<file path="src/rtl/alu_pkg.sv">
// Shared definitions for the execute-stage ALU and its multiply/divide unit.
// Contents: operation codes (alu_op_e), mult/div sequencer states
// (muldiv_state_e) and the operation-select width.
package alu_pkg;

  localparam int ALU_CTRL_WIDTH = 4;

  typedef enum logic [ALU_CTRL_WIDTH-1:0] {
    OP_AND   = 4'b0000,
    OP_OR    = 4'b0001,
    OP_ADD   = 4'b0010,
    OP_XOR   = 4'b0011,
    OP_NOR   = 4'b0100,
    OP_SLTU  = 4'b0101,
    OP_SUB   = 4'b0110,
    OP_SLT   = 4'b0111,
    OP_MULT  = 4'b1000,
    OP_MULTU = 4'b1001,
    OP_DIV   = 4'b1010,
    OP_DIVU  = 4'b1011,
    OP_MFHI  = 4'b1100,
    OP_MFLO  = 4'b1101,
    OP_MTHI  = 4'b1110,
    OP_MTLO  = 4'b1111
  } alu_op_e;

  typedef enum logic [1:0] {
    IDLE   = 2'd0,
    RUN    = 2'd1,
    FINISH = 2'd2
  } muldiv_state_e;

endpackage

</file>
<file path="src/rtl/muldiv_seq.sv">
// Iterative multiply/divide sequencer with the architectural HI/LO registers.
//
// state  | meaning
// IDLE   | waiting; accepts mult/div launch or mthi/mtlo on start
// RUN    | one shift-add / shift-subtract step per cycle, then one
//        | cycle (cnt == DATA_WIDTH) that writes the corrected result
// FINISH | HI/LO hold the new result, done pulses, busy still high
//
// Ports:
//   clk, reset            - clock, asynchronous active-high reset
//   srca, srcb            - operands (dividend/multiplicand, divisor/multiplier)
//   alu_control, start    - operation select and one-cycle launch strobe
//   busy, done            - in-progress flag, one-cycle completion pulse
//   hi, lo                - architectural HI/LO registers
//
// Build option: ALU_DIV_EN builds the divider; without it div/divu
// launches are ignored.
module muldiv_seq
  import alu_pkg::*;
#(
  parameter int DATA_WIDTH = 32
) (
  input  logic                      clk,
  input  logic                      reset,
  input  logic [DATA_WIDTH-1:0]     srca,
  input  logic [DATA_WIDTH-1:0]     srcb,
  input  logic [ALU_CTRL_WIDTH-1:0] alu_control,
  input  logic                      start,
  output logic                      busy,
  output logic                      done,
  output logic [DATA_WIDTH-1:0]     hi,
  output logic [DATA_WIDTH-1:0]     lo
);

  localparam int W         = DATA_WIDTH;
  localparam int CNT_WIDTH = $clog2(DATA_WIDTH) + 1;
  localparam logic [CNT_WIDTH-1:0] LAST_CNT = CNT_WIDTH'(DATA_WIDTH);

  muldiv_state_e        state;
  logic [CNT_WIDTH-1:0] cnt;
  logic [W-1:0]         acc_hi;
  logic [W-1:0]         acc_lo;
  logic [W-1:0]         opb;
  logic                 neg_q;

  logic                 launch;
  logic                 signed_op;
  logic                 a_neg;
  logic                 b_neg;
  logic [W-1:0]         a_mag;
  logic [W-1:0]         b_mag;
  logic [W:0]           mul_sum;
  logic [2*W-1:0]       prod;
  logic [W-1:0]         step_hi;
  logic [W-1:0]         step_lo;
  logic [W-1:0]         fin_hi;
  logic [W-1:0]         fin_lo;

`ifdef ALU_DIV_EN
  logic                 launch_div;
  logic                 is_div;
  logic                 neg_r;
  logic                 dbz;
  logic [W:0]           div_shift;
  logic [W-1:0]         div_diff;
  logic [W-1:0]         quo;
  logic [W-1:0]         rem;
`endif

  always_comb begin
    launch    = 1'b0;
    signed_op = 1'b0;
`ifdef ALU_DIV_EN
    launch_div = 1'b0;
`endif
    case (alu_op_e'(alu_control))
      OP_MULT: begin
        launch    = 1'b1;
        signed_op = 1'b1;
      end
      OP_MULTU: launch = 1'b1;
`ifdef ALU_DIV_EN
      OP_DIV: begin
        launch     = 1'b1;
        launch_div = 1'b1;
        signed_op  = 1'b1;
      end
      OP_DIVU: begin
        launch     = 1'b1;
        launch_div = 1'b1;
      end
`endif
      default: ;
    endcase
  end

  // Both algorithms run on magnitudes; the most-negative value still fits
  // as an unsigned W-bit magnitude.
  always_comb begin
    a_neg = signed_op & srca[W-1];
    b_neg = signed_op & srcb[W-1];
    a_mag = a_neg ? (~srca + 1'b1) : srca;
    b_mag = b_neg ? (~srcb + 1'b1) : srcb;
  end

  always_comb begin
    // Shift-add multiply: acc_hi:acc_lo is the partial product with the
    // multiplier shifting out of the bottom of acc_lo.
    mul_sum = {1'b0, acc_hi} + (acc_lo[0] ? {1'b0, opb} : {(W+1){1'b0}});
    step_hi = mul_sum[W:1];
    step_lo = {mul_sum[0], acc_lo[W-1:1]};

    prod   = {acc_hi, acc_lo};
    if (neg_q) prod = ~prod + 1'b1;
    fin_hi = prod[2*W-1:W];
    fin_lo = prod[W-1:0];

`ifdef ALU_DIV_EN
    // Restoring divide: acc_hi is the partial remainder, acc_lo shifts the
    // dividend out of its top while quotient bits enter at the bottom.
    // A zero divisor always "subtracts", giving an all-ones quotient and
    // the dividend magnitude as remainder.
    div_shift = {acc_hi, acc_lo[W-1]};
    div_diff  = div_shift[W-1:0] - opb;
    quo       = neg_q ? (~acc_lo + 1'b1) : acc_lo;
    rem       = neg_r ? (~acc_hi + 1'b1) : acc_hi;
    if (is_div) begin
      if (div_shift >= {1'b0, opb}) begin
        step_hi = div_diff;
        step_lo = {acc_lo[W-2:0], 1'b1};
      end else begin
        step_hi = div_shift[W-1:0];
        step_lo = {acc_lo[W-2:0], 1'b0};
      end
      fin_hi = rem;
      fin_lo = dbz ? {W{1'b1}} : quo;
    end
`endif
  end

  always_ff @(posedge clk or posedge reset) begin
    if (reset) begin
      state  <= IDLE;
      cnt    <= '0;
      busy   <= 1'b0;
      done   <= 1'b0;
      hi     <= '0;
      lo     <= '0;
      acc_hi <= '0;
      acc_lo <= '0;
      opb    <= '0;
      neg_q  <= 1'b0;
`ifdef ALU_DIV_EN
      is_div <= 1'b0;
      neg_r  <= 1'b0;
      dbz    <= 1'b0;
`endif
    end else begin
      done <= 1'b0;
      case (state)
        IDLE: begin
          if (start) begin
            if (launch) begin
              state  <= RUN;
              busy   <= 1'b1;
              cnt    <= '0;
              acc_hi <= '0;
              acc_lo <= a_mag;
              opb    <= b_mag;
              neg_q  <= a_neg ^ b_neg;
`ifdef ALU_DIV_EN
              is_div <= launch_div;
              neg_r  <= a_neg;
              dbz    <= (srcb == '0);
`endif
            end else if (alu_op_e'(alu_control) == OP_MTHI) begin
              hi <= srca;
            end else if (alu_op_e'(alu_control) == OP_MTLO) begin
              lo <= srca;
            end
          end
        end
        RUN: begin
          if (cnt == LAST_CNT) begin
            hi    <= fin_hi;
            lo    <= fin_lo;
            done  <= 1'b1;
            state <= FINISH;
          end else begin
            acc_hi <= step_hi;
            acc_lo <= step_lo;
            cnt    <= cnt + 1'b1;
          end
        end
        FINISH: begin
          busy  <= 1'b0;
          state <= IDLE;
        end
        default: state <= IDLE;
      endcase
    end
  end

endmodule

</file>
<file path="src/rtl/alu_muldiv.sv">
// Execute-stage ALU: combinational add/sub/logic/compare plus mfhi/mflo,
// backed by an iterative multiply/divide unit (muldiv_seq) owning HI/LO.
//
// Ports:
//   clk, reset         - clock, asynchronous active-high reset
//   srca, srcb         - operands
//   alu_control        - operation select (alu_pkg::alu_op_e)
//   start              - launch mult/div or mthi/mtlo
//   alu_result, zero   - combinational result and result==0 flag
//   busy, done         - mult/div in progress, completion pulse
//   hi, lo             - HI/LO registers
//
// Build option: define ALU_DIV_EN to include the divider.
module alu_muldiv
  import alu_pkg::*;
#(
  parameter int DATA_WIDTH = 32
) (
  input  logic                      clk,
  input  logic                      reset,
  input  logic [DATA_WIDTH-1:0]     srca,
  input  logic [DATA_WIDTH-1:0]     srcb,
  input  logic [ALU_CTRL_WIDTH-1:0] alu_control,
  input  logic                      start,
  output logic [DATA_WIDTH-1:0]     alu_result,
  output logic                      zero,
  output logic                      busy,
  output logic                      done,
  output logic [DATA_WIDTH-1:0]     hi,
  output logic [DATA_WIDTH-1:0]     lo
);

  muldiv_seq #(
    .DATA_WIDTH (DATA_WIDTH)
  ) u_muldiv_seq (
    .clk         (clk),
    .reset       (reset),
    .srca        (srca),
    .srcb        (srcb),
    .alu_control (alu_control),
    .start       (start),
    .busy        (busy),
    .done        (done),
    .hi          (hi),
    .lo          (lo)
  );

  always_comb begin
    alu_result = '0;
    case (alu_op_e'(alu_control))
      OP_ADD:  alu_result = srca + srcb;
      OP_SUB:  alu_result = srca - srcb;
      OP_AND:  alu_result = srca & srcb;
      OP_OR:   alu_result = srca | srcb;
      OP_XOR:  alu_result = srca ^ srcb;
      OP_NOR:  alu_result = ~(srca | srcb);
      OP_SLT:  alu_result[0] = ($signed(srca) < $signed(srcb));
      OP_SLTU: alu_result[0] = (srca < srcb);
      // HI/LO reads see the architectural value, which only changes when
      // a mult/div completes, so reads while busy return the old result.
      OP_MFHI: alu_result = hi;
      OP_MFLO: alu_result = lo;
      default: alu_result = '0;
    endcase
  end

  assign zero = (alu_result == '0);

endmodule

</file>
<file path="config.mk">
export PLATFORM = ihp-sg13g2
export DESIGN_NAME = alu_muldiv
export DESIGN_NICKNAME = d
export VERILOG_FILES = /design/src/rtl/alu_pkg.sv /design/src/rtl/muldiv_seq.sv /design/src/rtl/alu_muldiv.sv
export SDC_FILE = /design/constraint.sdc
export NUM_CORES = 1
export LEC_CHECK = 0
export BUFFER_PORTS_ARGS = -buffer_cell sg13g2_buf_2
export CAP_MARGIN = 20
export CELL_PAD_IN_SITES_DETAIL_PLACEMENT = 1
export CELL_PAD_IN_SITES_GLOBAL_PLACEMENT = 2
export CORE_MARGIN = 25
export CORE_UTILIZATION = 38
export CTS_CLUSTER_DIAMETER = 60
export DETAILED_ROUTE_END_ITERATION = 8
export PLACE_DENSITY_LB_ADDON = 0.05
export SYNTH_ARGS = -nofsm -noshare
export SYNTH_HDL_FRONTEND = slang
export SYNTH_SLANG_ARGS = --single-unit
</file>
<file path="constraint.sdc">
create_clock -name clk -period 4.38 [get_ports clk]
set_input_delay 0.219 -clock clk [delete_from_list [all_inputs] [get_ports clk]]
set_output_delay 0.219 -clock clk [all_outputs]
set_load 0.005 [all_outputs]
</file>
==> results of run 1 <==
through the flow:
step                      utilization  power, mW  instances
after floorplan                     -       5.97       2789
after global placement          0.391       7.26       2838
after detailed placement        0.391       7.32       2838
after CTS                       0.418       9.62       2898
after global routing            0.418       10.2       2898
final                           0.418       9.61       2898
worst register-to-register path, stage delays in order (launching register included):
cell and delay, ns:
sg13g2_dfrbpq_1 0.27, sg13g2_buf_2 0.17, sg13g2_buf_1 0.16, sg13g2_buf_1 0.19
sg13g2_buf_1 0.19, sg13g2_nand4_1 0.12, sg13g2_nand3_1 0.07, sg13g2_and4_1 0.22
sg13g2_a221oi_1 0.16, sg13g2_a221oi_1 0.47, sg13g2_nand2b_1 0.14, sg13g2_nand2_1 0.09
sg13g2_a22oi_1 0.19, sg13g2_a221oi_1 0.26, sg13g2_and4_1 0.21, sg13g2_a221oi_1 0.05
sg13g2_xor2_1 0.13, sg13g2_o21ai_1 0.10
cells in the final DEF (no fill, tap or decap), drive strengths merged:
master  instances
and2           65
dfrbpq        171
buf           470
a21oi         201
nor4           35
nand2b         49
or2            42
nand3b         17
nand4          35
nand3          90
and4            7
or4            14
a22oi          74
or3            18
o21ai         366
and3           17
nor3           62
mux2           39
nor2b          46
a221oi         59
a21o           41
xor2           92
xnor2         154
nor2          291
nand2         328
inv           115
how the worst min path moves through the flow:
stage,startpoint,end
after CTS,srcb[0],u_muldiv_seq.opb[0]$_DFFE_PP0P_
after floorplan,u_muldiv_seq.acc_lo[8]$_DFFE_PP0P_,u_muldiv_seq.acc_lo[8]$_DFFE_PP0P_
after global placement,u_muldiv_seq.acc_lo[8]$_DFFE_PP0P_,u_muldiv_seq.acc_lo[8]$_DFFE_PP0P_
after detailed placement,u_muldiv_seq.opb[8]$_DFFE_PP0P_,u_muldiv_seq.opb[8]$_DFFE_PP0P_
final,srcb[0],u_muldiv_seq.opb[0]$_DFFE_PP0P_
after global routing,srcb[0],u_muldiv_seq.opb[0]$_DFFE_PP0P_
power by group through the flow:
stage / Clock (mW) / Sequential (mW) / Combinational, mW
after detailed placement: 0 / 3.81 / 3.51
after global routing: 2.35 / 3.89 / 3.92
after global placement: 0 / 3.80 / 3.45
after CTS: 2.28 / 3.81 / 3.53
after floorplan: 0 / 3.31 / 2.66
final: 2.27 / 3.81 / 3.54
flip-flops by register name (all words and copies together) (netlist names):
name                 count
u_muldiv_seq.neg_q       1
u_muldiv_seq.acc_hi     32
u_muldiv_seq.opb        32
u_muldiv_seq.hi         32
u_muldiv_seq.lo         32
u_muldiv_seq.done        1
u_muldiv_seq.state       2
u_muldiv_seq.cnt         6
u_muldiv_seq.acc_lo     32
u_muldiv_seq.busy        1
area by class of cell:
cell class,instances,area [µm²],area share
clock inverter,11,59.9,0.00168
timing repair buffer,421,3360,0.0942
multi-input combinational,2142,21100,0.591
clock buffer,49,2220,0.0623
inverter,104,566,0.0159
sequential,171,8380,0.235
layer usage:
layer   vias to the layer above  track usage  share of wire
Metal1                     9707            -              -
Metal2                     9566        0.269           0.48
Metal3                      419        0.210           0.49
Metal4                        2      0.00421          0.032
Metal5                        -     0.000464        0.00093
kinds of logic (layout without fill, tap and decap cells):
family / count (synthesis) / count (layout)
simple gates: 1116 / 1116
compound gates: 741 / 741
buf+inv: 476 / 585
xor+xnor: 246 / 246
flops: 171 / 171
mux: 39 / 39
==> summary.log, run 1 <==
qor: status.outcome finished with violations
qor: status.violations_in_the_final_reports max-fanout violations
qor: synthesis.ys.warnings.count 1
qor: grt.grt_first_pass_wirelength 160000 µm
qor: power.combinationalPowerShare 0.368
qor: sta.final-setup-viol-count 0
qor: sta.number_of_max_fanout_violations_in_the_final_report 1
qor: grt.grt_max_degree 17
qor: synthesis.synthXorXnorAreaFrac 0.109
qor: critical_path.largest_driver_fanout_on_the_critical_path 8
qor: sta.worst-slew-pin-transition 0.539 ns
qor: synthesis.most_common_cell_in_the_synthesized_netlist sg13g2_o21ai_1
qor: route.vias 19700
qor: die.floorplan.tapcells 0
qor: route.wirelength_metal2 53000 µm
qor: power.power_frac_clock 0.236
qor: sta.final.setup.tns 0 ns
qor: synthesis.synth_top_area_cell sg13g2_dfrbpq_1
qor: power.power.share.switching 0.365
qor: synthesis.synth_comb_area_leader simple AND/OR/NAND/NOR gates
qor: die.top_level_ports 170
qor: grt.antenna_found_initial 0
qor: critical_path.timing.setup.critical_path_class primary input to primary output
qor: critical_path.critPathRequiredTime 4.16 ns
qor: route.detail_route.first_pass.iterations 5
qor: route.remaining_drc_errors 0
qor: critical_path.worst_setup_path_startpoint srcb[11]
qor: synthesis.netlist_area 32900 µm²
qor: clocking.path_clk_slew 0.02 ns
qor: synthesis.synthCells 2789
qor: power.internal_power 6.10 mW
qor: route.drt_wl_total 110000 µm
qor: clocking.insertion_delay 0.30 ns
qor: route.detail-route-antenna-nets 0
qor: grt.first_global_vias 20500
qor: route.wl_metal3 53600 µm
qor: place.port-buffer-count 169
qor: critical_path.crit_slowest_cell sg13g2_a221oi_1
qor: synthesis.avgSynthCellArea 11.8 µm²
qor: critical_path.worst_r2r_endpoint u_muldiv_seq.acc_hi[28]$_DFFE_PP0P_
qor: layout.antenna_diodes 0
qor: route.metal4_length 3540 µm
qor: sta.hold_violation_count_in_the_final_report 0
qor: place.pre_cts_ws 0.925 ns
qor: layout.post_route_cells_drive_above_1_share 0.0783
qor: clocking.tritoncts.num_buffers 49
qor: sta.hold-worst-slack 0.199 ns
qor: critical_path.worst_path_dominant_cell_family simple AND/OR/NAND/NOR gates
qor: die.floorplan.die_area 118000 µm²
qor: critical_path.r2r_cells 17
qor: critical_path.critical_path_arrival 3.30 ns
qor: synthesis.synth_flop_cell sg13g2_dfrbpq_1
qor: critical_path.critPathBufInv 3
qor: clocking.cts_hold_buffers 0
qor: place.gp_congestion 0.540
qor: sta.timing.slew.headroom 0.785
qor: layout.final_nets 2960
qor: critical_path.path_depth 17
qor: sta.final.period_utilization 0.804
qor: sta.skew 0.0131 ns
qor: synthesis.number_of_unique_standard_cell_types_used_by_synthesis 32
qor: synthesis.synth.area.mux_share 0.0215
qor: synthesis.synth_simple_gate_area_share 0.289
qor: die.core-area 85400 µm²
qor: die.placementRows 77
qor: synthesis.synth-seq-cells 171
qor: sta.clock.fmax 0.284 GHz
qor: power.cellPowerDensity 269 nW/µm²
qor: sta.post-route-worst-setup-slack 0.857 ns
qor: critical_path.r2r_start u_muldiv_seq.acc_lo[0]$_DFFE_PP0P_
qor: critical_path.setup.worst_path.start_class primary input
qor: place.place.detailed.hpwl 92300 µm
qor: grt.grt_usage 0.120
qor: die.initial_utilization 0.385
qor: flow_run.drv_cap 0
qor: critical_path.timing.critical_path.cells buf_2 -> buf_1 -> nor2b_1 -> a21oi_1 -> and2_1 -> a22oi_1 -> a21o_1 -> and3_1 -> nand2_1 -> xnor2_1 -> a221oi_1 -> nand4_1 -> or4_1 -> nor4_1 -> nand4_1 -> nor4_1 -> buf_2
qor: clocking.cts_tree done
qor: power.p_leak 2990 nW
qor: grt.remaining_global_route_overflow 0
qor: critical_path.cp-endpoint zero
qor: power.power.switching 3.51 mW
qor: route.routedWlPerCell 38.0 µm
qor: critical_path.crit_path_end_kind primary output
qor: clocking.clock_sink_count 171
qor: synthesis.synth_sequential_area_ratio 0.255
qor: sta.maxSlewViolCount 0
qor: clocking.cts_repair_resize_count 0
qor: route.vias_cell 6.80
qor: layout.area.growth.synth_to_final 8.57%
qor: synthesis.synthesis.nets 2860
qor: synthesis.post_synth_main_area_contributors sg13g2_dfrbpq_1, sg13g2_o21ai_1, sg13g2_buf_1
qor: clocking.cts_setup_buffers 0
qor: clocking.clock-root-buffer sg13g2_buf_16
qor: synthesis.synth-compound-area-share 0.223
qor: layout.fill_cells 6447
qor: power.vdd.ir_drop.worst 4.91 mV
qor: worst_hold_path.worstHoldPathCells 2
qor: die.die_height 344 µm
qor: critical_path.critPathMaxStageDelay 0.30 ns
qor: power.pwr-share-seq 0.396
qor: place.dpl-instance-area 33400 µm²
qor: synthesis.synth_commonest_cells sg13g2_o21ai_1, sg13g2_buf_1, sg13g2_nand2_1
qor: route.initialDrtViolationCount 1234
qor: synthesis.synth_top_cell_area_share 0.255
qor: sta.fin_crit 3.52 ns
qor: clocking.cts_max_path_buffers 3
qor: worst_hold_path.min-delay-path-class primary input to register
qor: layout.final_area 35700 µm²
qor: die.horiz_die_dim 344 µm
qor: critical_path.r2r_setup_slack 1.06 ns
qor: clocking.h_tree_depth 5
qor: sta.grt_setup_unrepaired no
Note: power is estimated with default switching activity, not from simulation.
==> run 2: changes to the inputs <==
- CORE_UTILIZATION: 38 -> 34
- clock period: 4.38 -> 3.2 ns (I/O delays scaled with it)
==> run 2 against run 1 <==
Net effect:
- the run still ends with max-fanout violations unresolved
- final cell count grew 2.1%
- sequential power grew 36%
- worst setup slack lost 0.69 ns
- hold slack lost 0.064 ns
- critical path depth grew 1
- total power grew 37%
- largest cell class unchanged
- highest routed layer unchanged
==> summary.log, run 2 (synthesized netlist as in run 1, its figures left out) <==
qor: die.top_level_ports 170
qor: critical_path.critPathMaxStageDelay 0.26 ns
qor: power.power 13.2 mW
qor: sta.final-setup-viol-count 0
qor: grt.grt_first_pass_wirelength 163000 µm
qor: route.detail-route-antenna-nets 0
qor: critical_path.critPathRequiredTime 3.04 ns
qor: grt.remaining_global_route_overflow 0
qor: layout.area.growth.synth_to_final 10.0%
qor: grt.grt_max_degree 17
qor: layout.combined_area_of_the_multi_input_logic_cells 21100 µm²
qor: critical_path.crit_path_end_kind primary output
qor: clocking.insertion_delay 0.30 ns
qor: critical_path.timing.critical_path.cells buf_2 -> buf_1 -> nand2_1 -> o21ai_1 -> a221oi_1 -> buf_2 -> nor3_1 -> o21ai_1 -> and2_1 -> xnor2_1 -> a221oi_1 -> buf_2 -> nand4_1 -> or4_1 -> nor4_1 -> nand4_1 -> nor4_1 -> buf_2
qor: layout.most-common-layout-cells sg13g2_o21ai_1, sg13g2_nand2_1, sg13g2_buf_1
qor: grt.first_global_vias 20900
qor: sta.post-route-worst-setup-slack 0.167 ns
qor: critical_path.crit_slowest_cell sg13g2_or4_1
qor: sta.grt_setup_unrepaired no
qor: die.placementRows 81
qor: status.outcome finished with violations
qor: critical_path.timing.setup.critical_path_class primary input to primary output
qor: route.vias_cell 6.63
qor: layout.post_route_cells_drive_above_1_share 0.0798
qor: flow_run.drv_cap 0
qor: status.violations_in_the_final_reports max-fanout violations
qor: sta.hold_violation_count_in_the_final_report 0
qor: route.detail_route.first_pass.iterations 5
qor: clocking.cts_max_path_buffers 3
qor: sta.maxSlewViolCount 0
qor: sta.number_of_max_fanout_violations_in_the_final_report 1
qor: clocking.tritoncts.num_buffers 49
qor: route.vias 19600
qor: die.die_height 361 µm
qor: route.initialDrtViolationCount 1094
qor: layout.fill_cells 7205
qor: sta.clock.fmax 0.330 GHz
qor: critical_path.setup.worst_path.start_class primary input
qor: layout.register_area 8380 µm²
qor: power.cellPowerDensity 365 nW/µm²
qor: layout.final_nets 3020
qor: critical_path.worst_path_dominant_cell_family simple AND/OR/NAND/NOR gates
qor: critical_path.critPathBufInv 5
qor: critical_path.r2r_setup_slack 0.30 ns
qor: clocking.path_clk_slew 0.02 ns
qor: die.floorplan.die_area 130000 µm²
qor: place.place.detailed.hpwl 95600 µm
qor: route.remaining_drc_errors 0
qor: die.initial_utilization 0.346
qor: sta.final.setup.tns 0 ns
qor: sta.fin_crit 3.03 ns
qor: sta.worst-slew-pin-transition 0.553 ns
qor: clocking.cts_hold_buffers 0
qor: grt.grt_usage 0.110
qor: worst_hold_path.min-delay-path-class primary input to register
qor: place.gp_congestion 0.539
qor: route.drt_wl_total 113000 µm
qor: grt.antenna_found_initial 0
qor: die.floorplan.tapcells 0
qor: clocking.clock-root-buffer sg13g2_buf_16
qor: critical_path.critical_path_arrival 2.87 ns
qor: die.core-area 94900 µm²
qor: clocking.cts_tree done
qor: layout.antenna_diodes 0
qor: sta.timing.slew.headroom 0.779
qor: critical_path.largest_driver_fanout_on_the_critical_path 7
qor: sta.skew 0.0141 ns
qor: power.vdd.ir_drop.worst 18.8 mV
qor: power.p_leak 3560 nW
qor: die.horiz_die_dim 361 µm
qor: sta.final.period_utilization 0.948
qor: critical_path.crit_path_frequent_cell sg13g2_buf_2
qor: layout.final_common_cell sg13g2_o21ai_1
qor: layout.postLayoutCoreUtil 0.381
qor: route.routedWlPerCell 38.3 µm
qor: clocking.clock_sink_count 171
qor: clocking.h_tree_depth 5
qor: place.pre_cts_ws 0.104 ns
qor: place.port-buffer-count 169
run 2: changes by cell type in the layout (fill, tap and decap cells not counted), sizes merged:
cell  previous run  this run
buf            470       530
run 2: path summary, 6_finish.rpt:
| kind | to | start | cells past startpoint |
|---|---|---|---|
| min in group asynchronous | u_muldiv_seq.acc_hi[26]$_DFFE_PP0P_ | reset | 2 |
| worst min-delay path | u_muldiv_seq.lo[1]$_DFFE_PP0P_ | srca[1] | 3 |
| worst max-delay path | zero | srcb[2] | 18 |
| max in group asynchronous | u_muldiv_seq.hi[3]$_DFFE_PP0P_ | reset | 6 |
| worst min register to register | u_muldiv_seq.opb[8]$_DFFE_PP0P_ | u_muldiv_seq.opb[8]$_DFFE_PP0P_ | 2 |
| worst max register to register | u_muldiv_seq.acc_hi[30]$_DFFE_PP0P_ | u_muldiv_seq.acc_lo[0]$_DFFE_PP0P_ | 18 |
run 2: cell type report:
class                   count  share of cell area
clock inverters            11             0.00166
repair buffers            481               0.105
multi-input cells        2142               0.584
clock buffers              49              0.0615
inverters                 104              0.0157
flip-flops and latches    171               0.232
run 2: worst reg2reg max path, stage by stage (launching register included):
cell	delay, ns
sg13g2_dfrbpq_1	0.18
sg13g2_buf_1	0.15
sg13g2_buf_1	0.18
sg13g2_buf_1	0.17
sg13g2_nand2_1	0.08
sg13g2_xor2_1	0.13
sg13g2_nor2_1	0.17
sg13g2_and4_1	0.19
sg13g2_a221oi_1	0.13
sg13g2_a221oi_1	0.18
sg13g2_buf_1	0.17
sg13g2_nand2b_1	0.09
sg13g2_nand2_1	0.07
sg13g2_a22oi_1	0.17
sg13g2_a221oi_1	0.25
sg13g2_nand4_1	0.16
sg13g2_nand3_1	0.08
sg13g2_mux2_1	0.16
sg13g2_nand2b_1	0.09
run 2: through the flow:
step	instance area [µm²]	hold slack, ns	cells
2_1_floorplan	32900	0.263	2789
5_1_grt	36200	0.0977	2958
4_1_cts	36100	0.100	2954
6_report	36200	0.134	2958
3_3_place_gp	33800	0.274	2894
3_5_place_dp	33800	0.282	2894
run 2: per-layer routing:
metal,vias to the layer above,global-route usage,wire [µm]
Metal5,-,0,17
Metal1,9837,-,-
Metal2,9448,0.234,52200
Metal3,315,0.206,58700
Metal4,2,0.00169,2360
run 2: timing repair:
action                     in CTS  in global routing
gates resized for setup         0                  4
hold endpoints to repair        0                  0
setup endpoints to repair       0                  1
setup buffers                   0                  4
run 2: power by group:
part | total, mW | switching [mW] | internal [mW]
Sequential | 5.19 | 0.935 | 4.25
Clock | 3.12 | 0.885 | 2.23
Combinational | 4.88 | 2.98 | 1.90
==> run 3: changes to the inputs <==
==> constraint.sdc (replaced) <==
create_clock -name clk -period 3.2 [get_ports clk]
set_input_delay 0.8 -clock clk [delete_from_list [all_inputs] [get_ports clk]]
set_output_delay 0.8 -clock clk [all_outputs]
set_load 0.005 [all_outputs]
==> run 3 against run 2 <==
Net effect:
- the run ends with max-fanout violations, negative setup slack unresolved
- global-route usage rose by 0.58 points
- final cell count rose by 16%
- clock-buffer cell count did not move
- sequential power barely moved
- clock skew rose by 0.0033 ns
==> summary.log, run 3 (synthesized netlist as in run 1, its figures left out) <==
qor: layout.combined_area_of_the_multi_input_logic_cells 21500 µm²
qor: route.drt_wl_total 120000 µm
qor: die.horiz_die_dim 361 µm
qor: route.detail_route.first_pass.iterations 5
qor: clocking.tritoncts.num_buffers 49
qor: route.remaining_drc_errors 0
qor: route.routedWlPerCell 34.8 µm
qor: layout.final_common_cell sg13g2_buf_1
qor: power.combinationalPowerShare 0.385
qor: power.internal_power 8.59 mW
qor: flow_run.drv_cap 0
qor: critical_path.crit_path_end_kind primary output
qor: power.power.switching 4.89 mW
qor: grt.metal4_usage 0.00227
qor: sta.grt_setup_unrepaired yes
qor: place.port-buffer-count 169
qor: sta.final.period_utilization 1.32
qor: critical_path.critical_path_arrival 3.41 ns
qor: layout.register_area 8380 µm²
qor: power.vdd.ir_drop.worst 9.38 mV
qor: layout.final_nets 3496
qor: clocking.clock_sink_count 171
qor: worst_hold_path.min-delay-path-class register to register
qor: sta.post-route-worst-setup-slack -1.01 ns
qor: grt.grt_usage 0.116
qor: critical_path.largest_driver_fanout_on_the_critical_path 5
qor: layout.most-common-layout-cells sg13g2_buf_1, sg13g2_o21ai_1, sg13g2_nand2_1
qor: clocking.h_tree_depth 5
qor: sta.final.setup.tns -12.59 ns
qor: power.pwr-share-seq 0.384
qor: grt.first_global_vias 23100
qor: power.power 13.5 mW
qor: route.vias 21600
qor: die.floorplan.tapcells 0
qor: sta.timing.slew.headroom 0.817
qor: sta.hold_violation_count_in_the_final_report 0
qor: sta.skew 0.0174 ns
qor: die.placementRows 81
qor: clocking.path_clk_slew 0.02 ns
qor: layout.post_route_cells_drive_above_1_share 0.122
qor: die.die_height 361 µm
qor: power.p_leak 3270 nW
qor: route.vias_cell 6.29
qor: grt.grt.metal2_usage 0.250
qor: die.floorplan.die_area 130000 µm²
qor: sta.number_of_max_fanout_violations_in_the_final_report 1
qor: status.outcome finished with violations
qor: critical_path.r2r_start u_muldiv_seq.acc_lo[0]$_DFFE_PP0P_
qor: grt.grt_first_pass_wirelength 174000 µm
qor: layout.antenna_diodes 0
qor: place.gp_congestion 0.556
qor: power.cellPowerDensity 330 nW/µm²
qor: power.power.share.switching 0.363
qor: sta.worst-slew-pin-transition 0.460 ns
qor: status.violations_in_the_final_reports max-fanout violations, negative setup slack
qor: sta.maxSlewViolCount 0
qor: clocking.insertion_delay 0.31 ns
qor: clocking.clock-root-buffer sg13g2_buf_16
qor: die.top_level_ports 170
qor: grt.antenna_found_initial 0
qor: layout.fill_cells 7220
qor: critical_path.worst_setup_path_startpoint srca[1]
qor: grt.grt_max_degree 17
qor: critical_path.critPathRequiredTime 2.40 ns
qor: sta.clock.fmax 0.237 GHz
qor: layout.area.growth.synth_to_final 24.2%
qor: worst_hold_path.worst_min_path_start u_muldiv_seq.acc_lo[8]$_DFFE_PP0P_
qor: grt.grt-busiest-layer Metal2
qor: critical_path.timing.setup.critical_path_class primary input to primary output
qor: die.initial_utilization 0.346
qor: grt.globalRoutemetal3Util 0.214
qor: power.power_frac_clock 0.231
qor: grt.remaining_global_route_overflow 0
qor: place.place.detailed.hpwl 100000 µm
qor: die.core-area 94900 µm²
qor: clocking.cts_tree done
qor: critical_path.setup.worst_path.start_class primary input
qor: clocking.cts_max_path_buffers 3
qor: route.detail-route-antenna-nets 0
qor: sta.fin_crit 4.21 ns
qor: sta.final-setup-viol-count 28
qor: route.initialDrtViolationCount 1324
==> run 3: cell types whose count changed in the layout (fill, tap and decap cells not counted), moves of 13 or more <==
| cell | before | now |
|---|---|---|
| sg13g2_a21oi_1 | 200 | 187 |
| sg13g2_buf_4 | 0 | 14 |
| sg13g2_buf_8 | 0 | 19 |
| sg13g2_buf_2 | 174 | 249 |
| sg13g2_buf_1 | 307 | 668 |
| sg13g2_a21oi_2 | 1 | 14 |
==> run 3: layout make-up <==
type,instances,share of cell area
clock inverter,11,0.00147
clock buffer,49,0.0545
inverter,104,0.0141
sequential,171,0.205
timing repair buffer,957,0.198
multi-input combinational,2142,0.527
==> run 3: metrics by stage <==
stage	setup slack (ns)	area (µm²)	hold slack (ns)	std cells	utilization
after floorplan	-0.274	33200	0.263	2789	-
after global placement	-0.961	37200	0.272	3311	0.392
after global routing	-1.15	40800	0.317	3434	0.430
after detailed placement	-1.05	37200	0.281	3311	0.392
after CTS	-0.883	40300	0.287	3422	0.425
final	-1.01	40800	0.288	3434	0.430
==> run 3: critical path, stage by stage <==
cell and delay, ns:
sg13g2_buf_16 0.06, sg13g2_buf_16 0.07, sg13g2_a22oi_1 0.10, sg13g2_o21ai_1 0.13, sg13g2_a221oi_1 0.21, sg13g2_buf_2 0.15, sg13g2_buf_8 0.08, sg13g2_buf_8 0.06
sg13g2_nor3_2 0.04, sg13g2_o21ai_1 0.09, sg13g2_buf_2 0.12, sg13g2_buf_1 0.08, sg13g2_a21o_2 0.17, sg13g2_buf_2 0.11, sg13g2_buf_1 0.06, sg13g2_o21ai_1 0.05
sg13g2_buf_2 0.10, sg13g2_buf_4 0.08, sg13g2_buf_8 0.07, sg13g2_o21ai_1 0.08, sg13g2_o21ai_1 0.10, sg13g2_buf_1 0.09, sg13g2_nand2_1 0.04, sg13g2_o21ai_1 0.07
sg13g2_nand3b_1 0.13, sg13g2_nor4_2 0.15, sg13g2_buf_2 0.12
==> run 3: final timing paths <==
check / cells after the start / to / slack (ns)
max in group asynchronous: 5 / u_muldiv_seq.hi[11]$_DFFE_PP0P_ / 1.47
setup reg to reg: 21 / u_muldiv_seq.acc_hi[30]$_DFFE_PP0P_ / 0.15
min in group asynchronous: 2 / u_muldiv_seq.acc_hi[24]$_DFFE_PP0P_ / 0.79
setup / recovery: 27 / zero / -1.01
hold reg to reg: 2 / u_muldiv_seq.acc_lo[8]$_DFFE_PP0P_ / 0.29
hold / removal: 2 / u_muldiv_seq.acc_lo[8]$_DFFE_PP0P_ / 0.29
==> run 3: metal layers <==
| metal | routed length, µm | part of all wire |
|---|---|---|
| Metal5 | 94 | 0.00079 |
| Metal4 | 3220 | 0.027 |
| Metal2 | 55400 | 0.46 |
| Metal3 | 60900 | 0.51 |
==> run 3: power by group through the flow <==
| stage | sequential, mW | combinational [mW] | clock [mW] |
|---|---|---|---|
| 2_1_floorplan | 4.51 | 3.67 | 0 |
| 3_3_place_gp | 5.19 | 4.92 | 0 |
| 3_5_place_dp | 5.20 | 5.03 | 0 |
| 4_1_cts | 5.20 | 5.13 | 3.14 |
| 5_1_grt | 5.32 | 5.78 | 3.23 |
| 6_report | 5.18 | 5.19 | 3.12 |
==> run 3: repair_timing <==
| item | in CTS | in global routing |
|---|---|---|
| gates resized for setup | 74 | 55 |
| hold buffers | 0 | 0 |
| pin swaps | 65 | 61 |
| endpoints found under the hold margin | 0 | 0 |
| setup buffers | 61 | 27 |
| setup endpoints to repair | 33 | 43 |
